## src/rtl/shiftin.sv

```systemverilog
// ---------------------------------------------------------------------------
// shiftin -- serial-to-parallel receiver for a clock/data/latch stream.
//
// The three serial lines are asynchronous to clk_in. Each line is resynchronised
// through two flops. The clock and latch lines also get a history flop, which is
// used to find their rising edges. Each serial-clock edge shifts one data bit
// into r_sr. A latch edge ends the frame: if exactly WIDTH bits arrived, the word
// is published with a one-cycle valid strobe; otherwise a one-cycle error strobe
// is raised and word_out keeps its previous value.
//
// Ports:
//   clk_in        system clock, rising edge
//   reset_in      synchronous, active-high reset
//   ser_clk_in    serial shift clock (async)
//   ser_data_in   serial data, stable around rising ser_clk_in
//   ser_latch_in  frame latch, rising edge ends a frame
//   word_out      last correctly received word
//   valid_out     one-cycle pulse when word_out updates
//   error_out     one-cycle pulse on a latch with bit count != WIDTH
//   debug_out     high while a frame is in progress (bit count > 0)
// ---------------------------------------------------------------------------
module shiftin #(
    parameter int WIDTH     = 16,
    parameter bit MSB_FIRST = 1'b1
) (
    input  logic             clk_in,
    input  logic             reset_in,
    input  logic             ser_clk_in,
    input  logic             ser_data_in,
    input  logic             ser_latch_in,
    output logic [WIDTH-1:0] word_out,
    output logic             valid_out,
    output logic             error_out,
    output logic             debug_out
);

    localparam int CW = $clog2(WIDTH) + 2;
    localparam logic [CW-1:0] CNT_FULL = CW'(WIDTH);
    localparam logic [CW-1:0] CNT_OVER = CW'(WIDTH + 1);

    // Frame state is a pure function of the bit count.
    typedef enum logic [1:0] {
        S_IDLE     = 2'd0,
        S_SHIFTING = 2'd1,
        S_FULL     = 2'd2,
        S_OVER     = 2'd3
    } state_t;

    // Synchronisers and edge history
    logic r_clk_s1, r_clk_s2, r_clk_h;
    logic r_dat_s1, r_dat_s2;
    logic r_lat_s1, r_lat_s2, r_lat_h;

    // Frame datapath
    logic [WIDTH-1:0] r_sr;
    logic [CW-1:0]    r_cnt;
    logic [WIDTH-1:0] r_word;
    logic             r_valid;
    logic             r_error;
    logic             r_debug;

    logic             w_clk_edge;
    logic             w_lat_edge;
    logic [WIDTH-1:0] w_sr_nxt;
    logic [CW-1:0]    w_cnt_nxt;
    state_t           w_state_nxt;

    assign w_clk_edge = r_clk_s2 & ~r_clk_h;
    assign w_lat_edge = r_lat_s2 & ~r_lat_h;

    // The clock edge is applied first. A latch in the same cycle then sees the
    // updated shift register and count.
    always_comb begin
        w_sr_nxt  = r_sr;
        w_cnt_nxt = r_cnt;
        if (w_clk_edge) begin
            // r_dat_s2 has the same sync depth as r_clk_s2, so it holds the bit
            // that was present at the serial clock rise.
            if (MSB_FIRST) begin
                w_sr_nxt = {r_sr[WIDTH-2:0], r_dat_s2};
            end else begin
                w_sr_nxt = {r_dat_s2, r_sr[WIDTH-1:1]};
            end
            // The count saturates at WIDTH+1 ("over"). The data keeps shifting.
            if (r_cnt != CNT_OVER) begin
                w_cnt_nxt = r_cnt + CW'(1);
            end
        end
    end

    // Frame state after any clock edge in this cycle. A latch uses this state.
    always_comb begin
        w_state_nxt = S_IDLE;
        if (w_cnt_nxt == CNT_OVER) begin
            w_state_nxt = S_OVER;
        end else if (w_cnt_nxt == CNT_FULL) begin
            w_state_nxt = S_FULL;
        end else if (w_cnt_nxt != '0) begin
            w_state_nxt = S_SHIFTING;
        end
    end

    always_ff @(posedge clk_in) begin
        if (reset_in) begin
            r_clk_s1 <= 1'b0;
            r_clk_s2 <= 1'b0;
            r_clk_h  <= 1'b0;
            r_dat_s1 <= 1'b0;
            r_dat_s2 <= 1'b0;
            r_lat_s1 <= 1'b0;
            r_lat_s2 <= 1'b0;
            r_lat_h  <= 1'b0;
            r_sr     <= '0;
            r_cnt    <= '0;
            r_word   <= '0;
            r_valid  <= 1'b0;
            r_error  <= 1'b0;
            r_debug  <= 1'b0;
        end else begin
            r_clk_s1 <= ser_clk_in;
            r_clk_s2 <= r_clk_s1;
            r_clk_h  <= r_clk_s2;
            r_dat_s1 <= ser_data_in;
            r_dat_s2 <= r_dat_s1;
            r_lat_s1 <= ser_latch_in;
            r_lat_s2 <= r_lat_s1;
            r_lat_h  <= r_lat_s2;

            r_sr    <= w_sr_nxt;
            r_valid <= 1'b0;
            r_error <= 1'b0;

            if (w_lat_edge) begin
                r_cnt   <= '0;
                r_debug <= 1'b0;
                if (w_state_nxt == S_FULL) begin
                    r_word  <= w_sr_nxt;
                    r_valid <= 1'b1;
                end else begin
                    r_error <= 1'b1;
                end
            end else begin
                r_cnt   <= w_cnt_nxt;
                r_debug <= (w_cnt_nxt != '0);
            end
        end
    end

    assign word_out  = r_word;
    assign valid_out = r_valid;
    assign error_out = r_error;
    assign debug_out = r_debug;

endmodule
```

## config.mk

```make
export PLATFORM = asap7
export DESIGN_NAME = shiftin
export DESIGN_NICKNAME = d
export VERILOG_FILES = /design/src/rtl/shiftin.sv
export SDC_FILE = /design/constraint.sdc
export NUM_CORES = 1
export LEC_CHECK = 0
export BUFFER_PORTS_ARGS = -buffer_cell BUFx4_ASAP7_75t_R
export CORE_ASPECT_RATIO = 0.6
export CORE_UTILIZATION = 40
export CORNER = BC
export DETAILED_ROUTE_END_ITERATION = 16
export GPL_TIMING_DRIVEN = 0
export PLACE_DENSITY = 0.56
export SYNTH_ARGS = -nofsm -noshare
export SYNTH_HDL_FRONTEND = slang
export SYNTH_SLANG_ARGS = --single-unit
```

## constraint.sdc

```tcl
# times in ps, capacitances in fF
create_clock -name clk_in -period 300 [get_ports clk_in]
set_input_delay 30 -clock clk_in [delete_from_list [all_inputs] [get_ports clk_in]]
set_output_delay 30 -clock clk_in [all_outputs]
set_load 5 [all_outputs]
```

# Word-level counts from Yosys, hierarchy flattened
# Cells that the tools add are included.
[totals]
reg_bits = 49
latchBits = 0
mem_bits_rw = 0
rom_bits = 0
in_bits = 5
output_inout_bits = 19
elab_cells = 36
memories = 0
[classes]
add_sub_neg = 1
n_mul = 0
div = 0
order_cmp = 0
eq_ne = 4
shifts = 0
n_mux = 8
bitwise_logic = 5
reduce_logical = 4
[ops]
columns = ["op", "count"]
rows = [
  ["16-bit 2-to-1 mux", 1],
  ["6-bit by 5-bit == test with 1-bit output (second input constant)", 2],
  ["6-bit 2-to-1 mux", 2],
  ["6-bit by 1-bit adder with 6-bit output (second input constant)", 1],
  ["6-bit by 5-bit != test with 1-bit output (second input constant)", 1],
  ["6-bit nonzero test", 1],
  ["2-bit 2-to-1 mux", 2],
  ["2-bit OR reduction", 2],
  ["1-bit 2-to-1 mux", 3],
  ["1-bit inverter", 3],
  ["1-bit bitwise AND", 2],
  ["2-bit == test (second input constant)", 1],
  ["2-bit AND reduction", 1],
]

# Longest topological paths before layout
# Gate-level depths: netlist of the first run.
[depth]
ltp_word = 9
ltp_mapped = 7
mapped_depth_nobuf = 5

# Least setup slack after synthesis of the first run
# No wires, ideal clock.
[synth_path]
kind = "register to register"
from = "reg r_cnt[2]"
to = "reg r_valid, in the netlist valid_out"
setup_time_ps = 15.4
t_arrival_ps = 196.9
required_ps = 284.6
setup_slack_ps = 87.8
path_stages_with_launch = 7
n_path_buf = 2
period_less_slack_ps = 212.2
path_cell_list = "DFFHQNx1 > BUFx6f > OR4x1 > OR3x2 > AOI211x1 > BUFx6f > AND4x2"
[synth_via]
elab_chain_len = 9
word_cells_on_any_way = 12
classes_between = "add/sub: 1; eq/ne: 4; mux: 6; reduce/logical: 1"
[synth_rtl]
columns = ["element", "line", "text"]
rows = [
  ["start, declared", "56", "logic [CW-1:0] r_cnt;"],
  ["start signal, assigned", "143", "r_cnt <= w_cnt_nxt;"],
  ["6-bit by 1-bit adder with 6-bit output or 6-bit by 5-bit != test with 1-bit output (tied branches)", "86, 85", ""],
  ["6-bit 2-to-1 mux", "85", "if (r_cnt != CNT_OVER) begin"],
  ["6-bit 2-to-1 mux (*)", "76", "if (w_clk_edge) begin"],
  ["6-bit nonzero test", "98", "end else if (w_cnt_nxt != '0) begin"],
  ["1-bit 2-to-1 mux", "98", ""],
  ["2-bit 2-to-1 mux", "96", "end else if (w_cnt_nxt == CNT_FULL) begin"],
  ["2-bit 2-to-1 mux (*)", "94", "if (w_cnt_nxt == CNT_OVER) begin"],
  ["2-bit == test (*)", "136", "if (w_state_nxt == S_FULL) begin"],
  ["1-bit 2-to-1 mux (*)", "136", ""],
  ["end signal, assigned", "116", "r_valid <= 1'b0;"],
  ["end signal, assigned", "130", "r_valid <= 1'b0;"],
  ["end signal, assigned", "138", "r_valid <= 1'b1;"],
  ["end, declared", "58", "logic r_valid;"],
]
# Mark *: on every way between the ends. The rest lies on a longest branch, timed or not.
# A chain may end at the register's enable or synchronous reset.

# Worst setup path in the final report of the first run
[layout_path]
from = "reg r_clk_s2"
to = "reg r_word[5], in the netlist word_out[5]"
[layout_via]
elab_chain_len = 8
word_cells_on_any_way = 11
classes_between = "eq/ne: 3; mux: 5; bitwise: 1; reduce/logical: 2"
[layout_rtl]
columns = ["element", "line", "text"]
rows = [
  ["start, declared", "50", "logic r_clk_s1, r_clk_s2, r_clk_h;"],
  ["start signal, assigned", "121", "r_clk_s2 <= r_clk_s1;"],
  ["1-bit bitwise AND (*)", "68", "assign w_clk_edge = r_clk_s2 & ~r_clk_h;"],
  ["6-bit 2-to-1 mux", "76", ""],
  ["6-bit nonzero test", "98", ""],
  ["1-bit 2-to-1 mux", "98", ""],
  ["2-bit 2-to-1 mux", "96", ""],
  ["2-bit 2-to-1 mux", "94", ""],
  ["2-bit == test", "136", ""],
  ["2-bit AND reduction (no source line)", "-", ""],
  ["end signal, assigned", "137", "r_word <= w_sr_nxt;"],
  ["end, declared", "57", "logic [WIDTH-1:0] r_word;"],
]
# Marked as above.

==> metrics.yaml, run 1 <==
run_status:
  status: "finished clean"
sta:
  max-slew-margin-rel_pct: 71.9
  worstMarginPinSlew_ps: 90.1
  fin_crit_ps: 231
  hold_viol_final: 0
  rsz0062_at_grt: "false"
  whs_ps: 2.22
  slew_violations: 0
  skew_ps: 2.40
  finalCritPeriodShare_pct: 77.0
  tns_ps: 0
  timing.fmax_mhz: 4330
  setup_viol: 0
grt:
  overflow: 0
  grt_max_degree: 15
  grt_pass1_wl_um: 856
  first_global_vias: 1818
  grt_usage_pct: 5.77
routing:
  num_vias: 1927
  wl_um: 515
  drcViolationCount: 0
  ant_nets: 0
  dr.pass1.iters: 3
  drt_iter0_markers: 30
  via_per_inst: 5.89
  wl_per_cell_um: 1.57
logic_synthesis:
  synth.ff_latch_count: 49
  yosysSeqAreaShare_pct: 45.8
  yosys_warnings: 1
  synth.area.top_cells: "DFFHQNx1, AND2x2, OAI21x1"
  yosysMostFrequentCell: "DFFHQNx1"
  synth.cell_area_um2: 31.2
  synthFlopType: "DFFHQNx1"
  synth_nets: 251
  synth.top_cell.area_share_pct: 45.8
  ys_types: 26
  avgSynthCellArea_um2: 0.127
  synthCells: 246
  synthArstFlopShare_pct: 0
  synth_largest_area_cell: "DFFHQNx1"
  ys_top_cells_by_count: "DFFHQNx1, INVx1, AND2x2"
die:
  rows: 25
  start_util_pct: 40.8
  ios: 24
  die_y_um: 8.84
  dieArea_um2: 118
  die_w_um: 13.4
  core_area_um2: 76.5
finish:
  n_antenna_cell: 0
  layout.nets: 281
  stdcell_count: 327
  syn_to_final_growth_pct: 15.5
  layout-drive-gt1-share_pct: 34.3
worst_hold_path:
  worst_hold_path_type: "in -> reg"
placement:
  globalplace.congestion: 0.549
  io_buffer_count: 22
  placed_cells: 318
  dp_hpwl_um: 368
cts:
  clk_path_buf_depth: 2
  cts_resized: 0
  cts-root-buf: "BUFx4"
  h-tree-depth: 2
  cts_sinks: 49
  cts_tree: "built"
  clkLatencyLatePin_ps: 43
  path_clk_slew_ps: 20
  cts_inserted_buffers: 5
critical_path:
  path_buf_inv: 3
  critPathKind: "reg -> reg"
  required_ps: 333
  crit_path_max_incr_delay_ps: 51
  arrival_ps: 263
  cp-start-kind: "flop"
  cp_max_fo: 10
  path_delay_family: "compound AO/OA/AOI/OAI gates"
  cp_slowest_cell: "DFFHQNx1"
  crit_path_end_kind: "flop"
  crit_chain: "INVx1, BUFx2, AO211x2, AOI211x1, BUFx6f, AO21x1, OAI21x1"
job:
  drv_cap: 0
power_and_ir_drop:
  ir_worst_vdd_mv: 3.11
  power_density_nw_per_um2: 12800
  leakagePower_nw: 24.3
-- final timing paths --
check | from | endpoint | slack [ps] | cells after the start
setup / recovery | r_clk_s2$_SDFF_PP0_ | word_out[5]$_SDFFE_PP0P_ | 69 | 7
hold reg to reg | r_lat_s1$_SDFF_PP0_ | r_lat_s2$_SDFF_PP0_ | 33 | 1
hold / removal | ser_data_in | r_dat_s1$_SDFF_PP0_ | 2 | 2
setup reg to reg | r_clk_s2$_SDFF_PP0_ | word_out[5]$_SDFFE_PP0P_ | 69 | 7
-- report_power, final --
group / internal (mW) / switching [mW]
sequential: 0.252 / 0.00360
clock: 0.0892 / 0.0774
combinational: 0.0187 / 0.0195
total: 0.360 / 0.101
-- state kept, by name, indices dropped and copies added (netlist names) --
name / count
error_out: 1
r_clk_h: 1
r_clk_s2: 1
r_clk_s1: 1
r_dat_s1: 1
r_lat_h: 1
word_out: 16
r_lat_s2: 1
r_sr: 16
r_cnt: 6
debug_out: 1
r_lat_s1: 1
valid_out: 1
r_dat_s2: 1
-- cell type report --
class,count,area (µm²)
buffer,15,1.25
sequential,49,14.3
inverter,41,1.79
fill,400,40.5
timing repair buffer,23,2.32
clock buffer,8,1.05
multi-input combinational,141,13.9
tap,50,1.46
-- per-layer routing --
metal  vias up  routed length [µm]  track usage [%]
M7           -                   0                0
M1         834                   -                -
M2        1007                 258             15.2
M4          14                  39             2.43
M5           0                  11             1.54
M6           0                   0                0
M3          72                 205             9.15
-- cells by family after synthesis --
group,count (synthesis),synth area share [%]
buffers and inverters,56,9.77
flip-flops,49,45.8
XOR/XNOR,2,1.03
AO/OA/AOI/OAI,38,13.6
AND/OR/NAND/NOR,101,29.8
-- what timing repair did --
action,CTS,global route
setup buffers,0,0
hold endpoints to repair,0,1
hold buffers,0,1
-- stage by stage --
| stage | power, mW | instance area, µm² | setup WS (ps) | util (%) |
|---|---|---|---|---|
| 2_1_floorplan | 0.298 | 31.2 | 87.8 | - |
| 4_1_cts | 0.466 | 36.0 | 72.9 | 47.0 |
| 3_3_place_gp | 0.304 | 34.9 | 71.7 | 45.6 |
| 6_report | 0.461 | 36.0 | 69.1 | 47.1 |
| 3_5_place_dp | 0.304 | 34.9 | 72.1 | 45.6 |
| 5_1_grt | 0.472 | 36.0 | 60.6 | 47.1 |
-- cell usage in the layout (no fill, tap or decap) --
cell      instances
NAND3x1           1
NOR2x1            9
AND5x1            2
OAI21x1          18
AND2x2           25
AND3x1           21
NOR3x1            1
AO21x1           16
NAND3x2           1
DFFHQNx1         49
OA31x2            1
BUFx6f            2
XNOR2x2           1
OR3x1            17
BUFx12            2
BUFx2            14
OR3x2             1
INVx1            41
NAND2x1           5
OR2x2            16
XOR2x2            1
AND4x2            1
OA211x2           1
BUFx3             1
OR4x1             1
AO211x2           1
AOI211x1          1
BUFx4            27
Note: power is estimated with default switching activity, not from simulation.
==> run 2, diff against run 1 <==
==> constraint.sdc (replaced) <==
# times in ps, capacitances in fF
create_clock -name clk_in -period 230 [get_ports clk_in]
set_input_delay 23 -clock clk_in [delete_from_list [all_inputs] [get_ports clk_in]]
set_output_delay 23 -clock clk_in [all_outputs]
set_load 5 [all_outputs]
==> metrics.yaml, run 2 (same netlist as run 1, synthesis figures left out) <==
sta:
  timing.fmax_mhz: 4570  # +5.5%
  hold_viol_final: 0  # unchanged
  max-slew-margin-rel_pct: 85.4  # +14 points
  setup_viol: 0  # unchanged
  slew_violations: 0  # unchanged
  whs_ps: 6.82  # +4.60 ps
  rsz0062_at_grt: "false"
  setup_ws_ps: 11.2  # -57.9 ps
  worstMarginPinSlew_ps: 46.6  # -43.5 ps
  skew_ps: 3.71  # +1.30 ps
  tns_ps: 0  # unchanged
  fin_crit_ps: 219  # -12.1 ps
  finalCritPeriodShare_pct: 95.1  # +18 points
routing:
  wl_per_cell_um: 1.56  # -0.93%
  drcViolationCount: 0  # unchanged
  wl_um: 518  # +0.58%
  dr.pass1.iters: 3  # unchanged
  num_vias: 1933  # +0.31%
  via_per_inst: 5.82  # -1.2%
  drt_iter0_markers: 28  # -6.7%
  ant_nets: 0  # unchanged
die:
  start_util_pct: 40.8  # unchanged
  die_w_um: 13.4  # unchanged
  ios: 24  # unchanged
  dieArea_um2: 118  # unchanged
  die_y_um: 8.84  # unchanged
  rows: 25  # unchanged
  core_area_um2: 76.5  # unchanged
critical_path:
  arrival_ps: 252  # -12 ps
  cp_max_fo: 10  # unchanged
  cp-start-kind: "flop"
  crit_path_end_kind: "flop"
  critPathKind: "reg -> reg"
  required_ps: 263  # -70 ps
  reg2reg_depth: 7  # unchanged
cts:
  h-tree-depth: 2  # unchanged
  cts_inserted_buffers: 5  # unchanged
  cts-root-buf: "BUFx4"
  path_clk_slew_ps: 20  # about the same
  clkLatencyLatePin_ps: 44  # about the same
  cts_sinks: 49  # unchanged
  cts_tree: "built"
  clk_path_buf_depth: 2  # unchanged
placement:
  placed_cells: 318  # unchanged
  globalplace.congestion: 0.549  # unchanged
  dp_hpwl_um: 368  # unchanged
  io_buffer_count: 22  # unchanged
  postPlaceCellArea_um2: 34.9  # unchanged
  place_ws_ps: 2.09  # -70.0 ps
finish:
  layout.nets: 286  # +1.8%
  final_common_cell: "DFFHQNx1"
  layout_common_cells: "DFFHQNx1, INVx1, BUFx4"
  post-route-cell-area_um2: 36.5  # +1.3%
  stdcell_count: 332  # +1.5%
  syn_to_final_growth_pct: 16.9
  utilization_pct: 47.7  # +0.59 points
  layout-drive-gt1-share_pct: 35.8  # +1.5 points
  n_antenna_cell: 0  # unchanged
grt:
  globalRoutem3Util_pct: 9.18  # +0.027 points
  busiest_layer: "M2"
  grt.m2_usage_pct: 15.4  # +0.22 points
  grt_usage_pct: 5.81  # +0.037 points
  grt_pass1_wl_um: 861  # +0.58%
  grt_max_degree: 15  # unchanged
  grt_use_m4_pct: 2.37  # -0.068 points
  first_global_vias: 1817  # -0.055%
  overflow: 0  # unchanged
power_and_ir_drop:
  switching_share_pct: 21.9  # +0.13 points
  fin_total_pwr_uw: 603  # +31%
  power_density_nw_per_um2: 16500  # +29%
  seq_power_share_pct: 55.4  # -0.2 points
  ir_worst_vdd_mv: 4.06  # +31%
  p_comb_share_pct: 8.4  # about the same
  leakagePower_nw: 24.8  # +2.0%
  switching_power_uw: 132  # +32%
  p_int_uw: 470  # +31%
  power_frac_clock_pct: 36.2  # about the same
worst_hold_path:
  holdPathStages: 3  # +1
  worst_hold_path_type: "in -> reg"
job:
  drv_cap: 0  # unchanged
run_status:
  status: "finished clean"
==> run 2: cell count changes in the layout (fill, tap and decap cells not counted), sizes merged <==
cell / before / now
BUF: 46 / 51
==> run 2: final cells by class <==
class	instances	area (µm²)
plain buffers	15	1.28
clock buffers	8	1.05
repair buffers	28	2.73
well taps	50	1.46
multi-input cells	141	13.9
inverters	41	1.79
fillers	403	40.1
flip-flops and latches	49	14.3
==> run 2: critical path: stages (launching register included) <==
cell and delay (ps):
DFFHQNx1 40, BUFx6f 17, OR4x1 31, OR3x2 33, NAND2x1 23, NAND3x2 18, BUFx4f 27, OAI21x1 13
==> run 2: worst paths after layout <==
check                      startpoint  slack [ps]                  endpoint
setup / recovery  r_cnt[2]$_SDFF_PP0_          11  word_out[8]$_SDFFE_PP0P_
hold / removal            ser_data_in           7       r_dat_s1$_SDFF_PP0_
hold reg to reg   r_lat_s1$_SDFF_PP0_          33       r_lat_s2$_SDFF_PP0_
setup reg to reg  r_cnt[2]$_SDFF_PP0_          11  word_out[8]$_SDFFE_PP0P_
==> run 2: what timing repair did <==
item	in CTS	in global routing
setup buffers	0	3
endpoints found under the hold margin	3	0
resized for setup	0	2
setup endpoints to repair	0	10
hold buffers	3	0
==> run 2: power groups by stage <==
stage / Clock, mW / Sequential (mW) / Combinational (mW)
6_report: 0.218 / 0.334 / 0.0506
2_1_floorplan: 0 / 0.346 / 0.0425
3_3_place_gp: 0 / 0.347 / 0.0494
4_1_cts: 0.224 / 0.334 / 0.0508
5_1_grt: 0.230 / 0.334 / 0.0531
3_5_place_dp: 0 / 0.347 / 0.0496
==> run 2: metal layers <==
layer,part of all wire (%),wire [µm],vias to the layer above
M1,-,-,844
M2,50,258,1000
M3,40,208,74
M4,7.5,39,15
M5,2.1,11,0
M6,0,0,0
M7,0,0,-
==> run 3, diff against run 2 <==
--- a/config.mk
+++ b/config.mk
@@ -11,7 +11,7 @@
 export CORNER = BC
 export DETAILED_ROUTE_END_ITERATION = 16
 export GPL_TIMING_DRIVEN = 0
-export PLACE_DENSITY = 0.56
+export PLACE_DENSITY = 0.65
 export SYNTH_ARGS = -nofsm -noshare
 export SYNTH_HDL_FRONTEND = slang
 export SYNTH_SLANG_ARGS = --single-unit
==> constraint.sdc (replaced) <==
# times in ps, capacitances in fF
create_clock -name clk_in -period 275 [get_ports clk_in]
set_input_delay 27.5 -clock clk_in [delete_from_list [all_inputs] [get_ports clk_in]]
set_output_delay 27.5 -clock clk_in [all_outputs]
set_load 5 [all_outputs]
==> metrics.yaml, run 3 (same netlist as run 1, synthesis figures left out) <==
critical_path:
  required_ps: 308  # +45 ps
  crit_path_end_kind: "flop"
  path_delay_family: "compound AO/OA/AOI/OAI gates"
  crit_path_max_incr_delay_ps: 50  # +10 ps
  crit_chain: "INVx1, BUFx2, AO211x2, AOI211x1, BUFx6f, AO21x1, OAI21x1"
  path_buf_inv: 3  # +1
  arrival_ps: 263  # +11 ps
  r2r_slack_ps: 45  # +34 ps
  cp_slowest_cell: "DFFHQNx1"
  cp-start-kind: "flop"
  critPathKind: "reg -> reg"
  cp_max_fo: 10  # unchanged
run_status:
  status: "finished clean"
routing:
  wl_um: 493  # -4.8%
  drcViolationCount: 0  # unchanged
  wl_per_cell_um: 1.51  # -3.4%
  ant_nets: 0  # unchanged
  drt_iter0_markers: 39  # +39%
  via_per_inst: 5.92  # +1.7%
  dr.pass1.iters: 4  # +1
  num_vias: 1936  # +0.16%
cts:
  postCtsHoldBufs: 3  # unchanged
  cts_sinks: 49  # unchanged
  clkLatencyLatePin_ps: 42  # -2 ps
  postCtsSetupBuffers: 0  # unchanged
  cts_inserted_buffers: 5  # unchanged
  cts_tree: "built"
  h-tree-depth: 2  # unchanged
  cts-root-buf: "BUFx4"
  path_clk_slew_ps: 20  # about the same
  cts_resized: 0  # unchanged
  clk_path_buf_depth: 2  # unchanged
grt:
  grt_usage_pct: 5.73  # -0.085 points
  overflow: 0  # unchanged
  grt_pass1_wl_um: 841  # -2.3%
  grt_max_degree: 14  # -1
  first_global_vias: 1798  # -1.0%
die:
  die_w_um: 13.4  # unchanged
  core_area_um2: 76.5  # unchanged
  start_util_pct: 40.8  # unchanged
  ios: 24  # unchanged
  rows: 25  # unchanged
  die_y_um: 8.84  # unchanged
  dieArea_um2: 118  # unchanged
power_and_ir_drop:
  fin_total_pwr_uw: 471  # -22%
  seq_power_share_pct: 59.3  # +3.9 points
  p_int_uw: 365  # -22%
  switching_power_uw: 106  # -20%
  power_frac_clock_pct: 31.8  # -4.4 points
  power_density_nw_per_um2: 13100  # -20%
  switching_share_pct: 22.6  # +0.61 points
  p_comb_share_pct: 8.9  # +0.5 points
  ir_worst_vdd_mv: 2.77  # -32%
  leakagePower_nw: 24.1  # -2.7%
sta:
  max-slew-margin-rel_pct: 71.1  # -14 points
  tns_ps: 0  # unchanged
  skew_ps: 2.02  # -1.68 ps
  setup_ws_ps: 44.9  # +33.7 ps
  worstMarginPinSlew_ps: 92.6  # +46.0 ps
  hold_viol_final: 0  # unchanged
  rsz0062_at_grt: "false"
  fin_crit_ps: 230  # +11.3 ps
  slew_violations: 0  # unchanged
  timing.fmax_mhz: 4350  # -4.9%
  whs_ps: 11.0  # +4.13 ps
  setup_viol: 0  # unchanged
  finalCritPeriodShare_pct: 83.7  # -11 points
finish:
  syn_to_final_growth_pct: 15.0
  layout-drive-gt1-share_pct: 34.3  # -1.5 points
  layout_common_cells: "DFFHQNx1, INVx1, BUFx4"
  layout.nets: 283  # -1.0%
  stdcell_count: 327  # -1.5%
  final_common_cell: "DFFHQNx1"
  n_antenna_cell: 0  # unchanged
placement:
  globalplace.congestion: 0.512  # -6.7%
  place_ws_ps: 46.2  # +44.1 ps
  placed_cells: 318  # unchanged
  dp_hpwl_um: 359  # -2.5%
  io_buffer_count: 22  # unchanged
worst_hold_path:
  worst_hold_path_type: "in -> reg"
job:
  drv_cap: 0  # unchanged
[run 3: changes by cell type in the layout (fill, tap and decap cells not counted)]
| cell | before | now |
|---|---|---|
| BUFx2 | 16 | 15 |
| DFFHQNx2 | 1 | 0 |
| BUFx4f | 1 | 0 |
| BUFx12 | 2 | 1 |
| BUFx3 | 3 | 1 |
| DFFHQNx1 | 48 | 49 |
[run 3: power groups by stage]
stage                     logic (mW)  registers [mW]  clock network (mW)
after global routing          0.0443           0.280               0.160
after floorplan               0.0356           0.289                   0
final                         0.0421           0.280               0.150
after CTS                     0.0423           0.280               0.153
after detailed placement      0.0413           0.290                   0
after global placement        0.0411           0.290                   0
[run 3: metrics by stage]
stage                     utilization, %  cell area (µm²)
after floorplan                        -             31.2
after global placement              45.6             34.9
after detailed placement            45.6             34.9
after CTS                           46.9             35.9
after global routing                46.9             35.9
final                               46.9             35.9
[run 3: routing by layer]
layer | share of wire (%) | wire (µm) | global-route usage (%) | up-vias
M1 | - | - | - | 836
M2 | 50 | 248 | 15.2 | 995
M3 | 38 | 186 | 8.43 | 84
M4 | 8.1 | 40 | 2.57 | 21
M5 | 3.4 | 17 | 2.16 | 0
M6 | 0 | 0 | 0 | 0
M7 | 0 | 0 | 0 | -
[run 3: worst paths after layout]
check,from,end,cells past startpoint
max reg2reg,r_clk_s2$_SDFF_PP0_,word_out[6]$_SDFFE_PP0P_,7
min reg2reg,r_lat_s1$_SDFF_PP0_,r_lat_s2$_SDFF_PP0_,1
max,r_clk_s2$_SDFF_PP0_,word_out[6]$_SDFFE_PP0P_,7
min,reset_in,r_sr[11]$_SDFF_PP0_,3
[run 3: final cells by class]
cell class                 instances  area, µm²
buffer                            15       1.25
clock buffer                       6      0.744
fill                             409       40.7
inverter                          41       1.79
multi-input combinational        141       13.9
sequential                        49       14.3
tap                               50       1.46
timing repair buffer              25       2.46
[run 3: worst reg2reg max path, stage delays in order (launching register included)]
cell,delay [ps]
DFFHQNx1,50
INVx1,14
BUFx2,25
AO211x2,26
AOI211x1,47
BUFx6f,33
AO21x1,20
OAI21x1,6
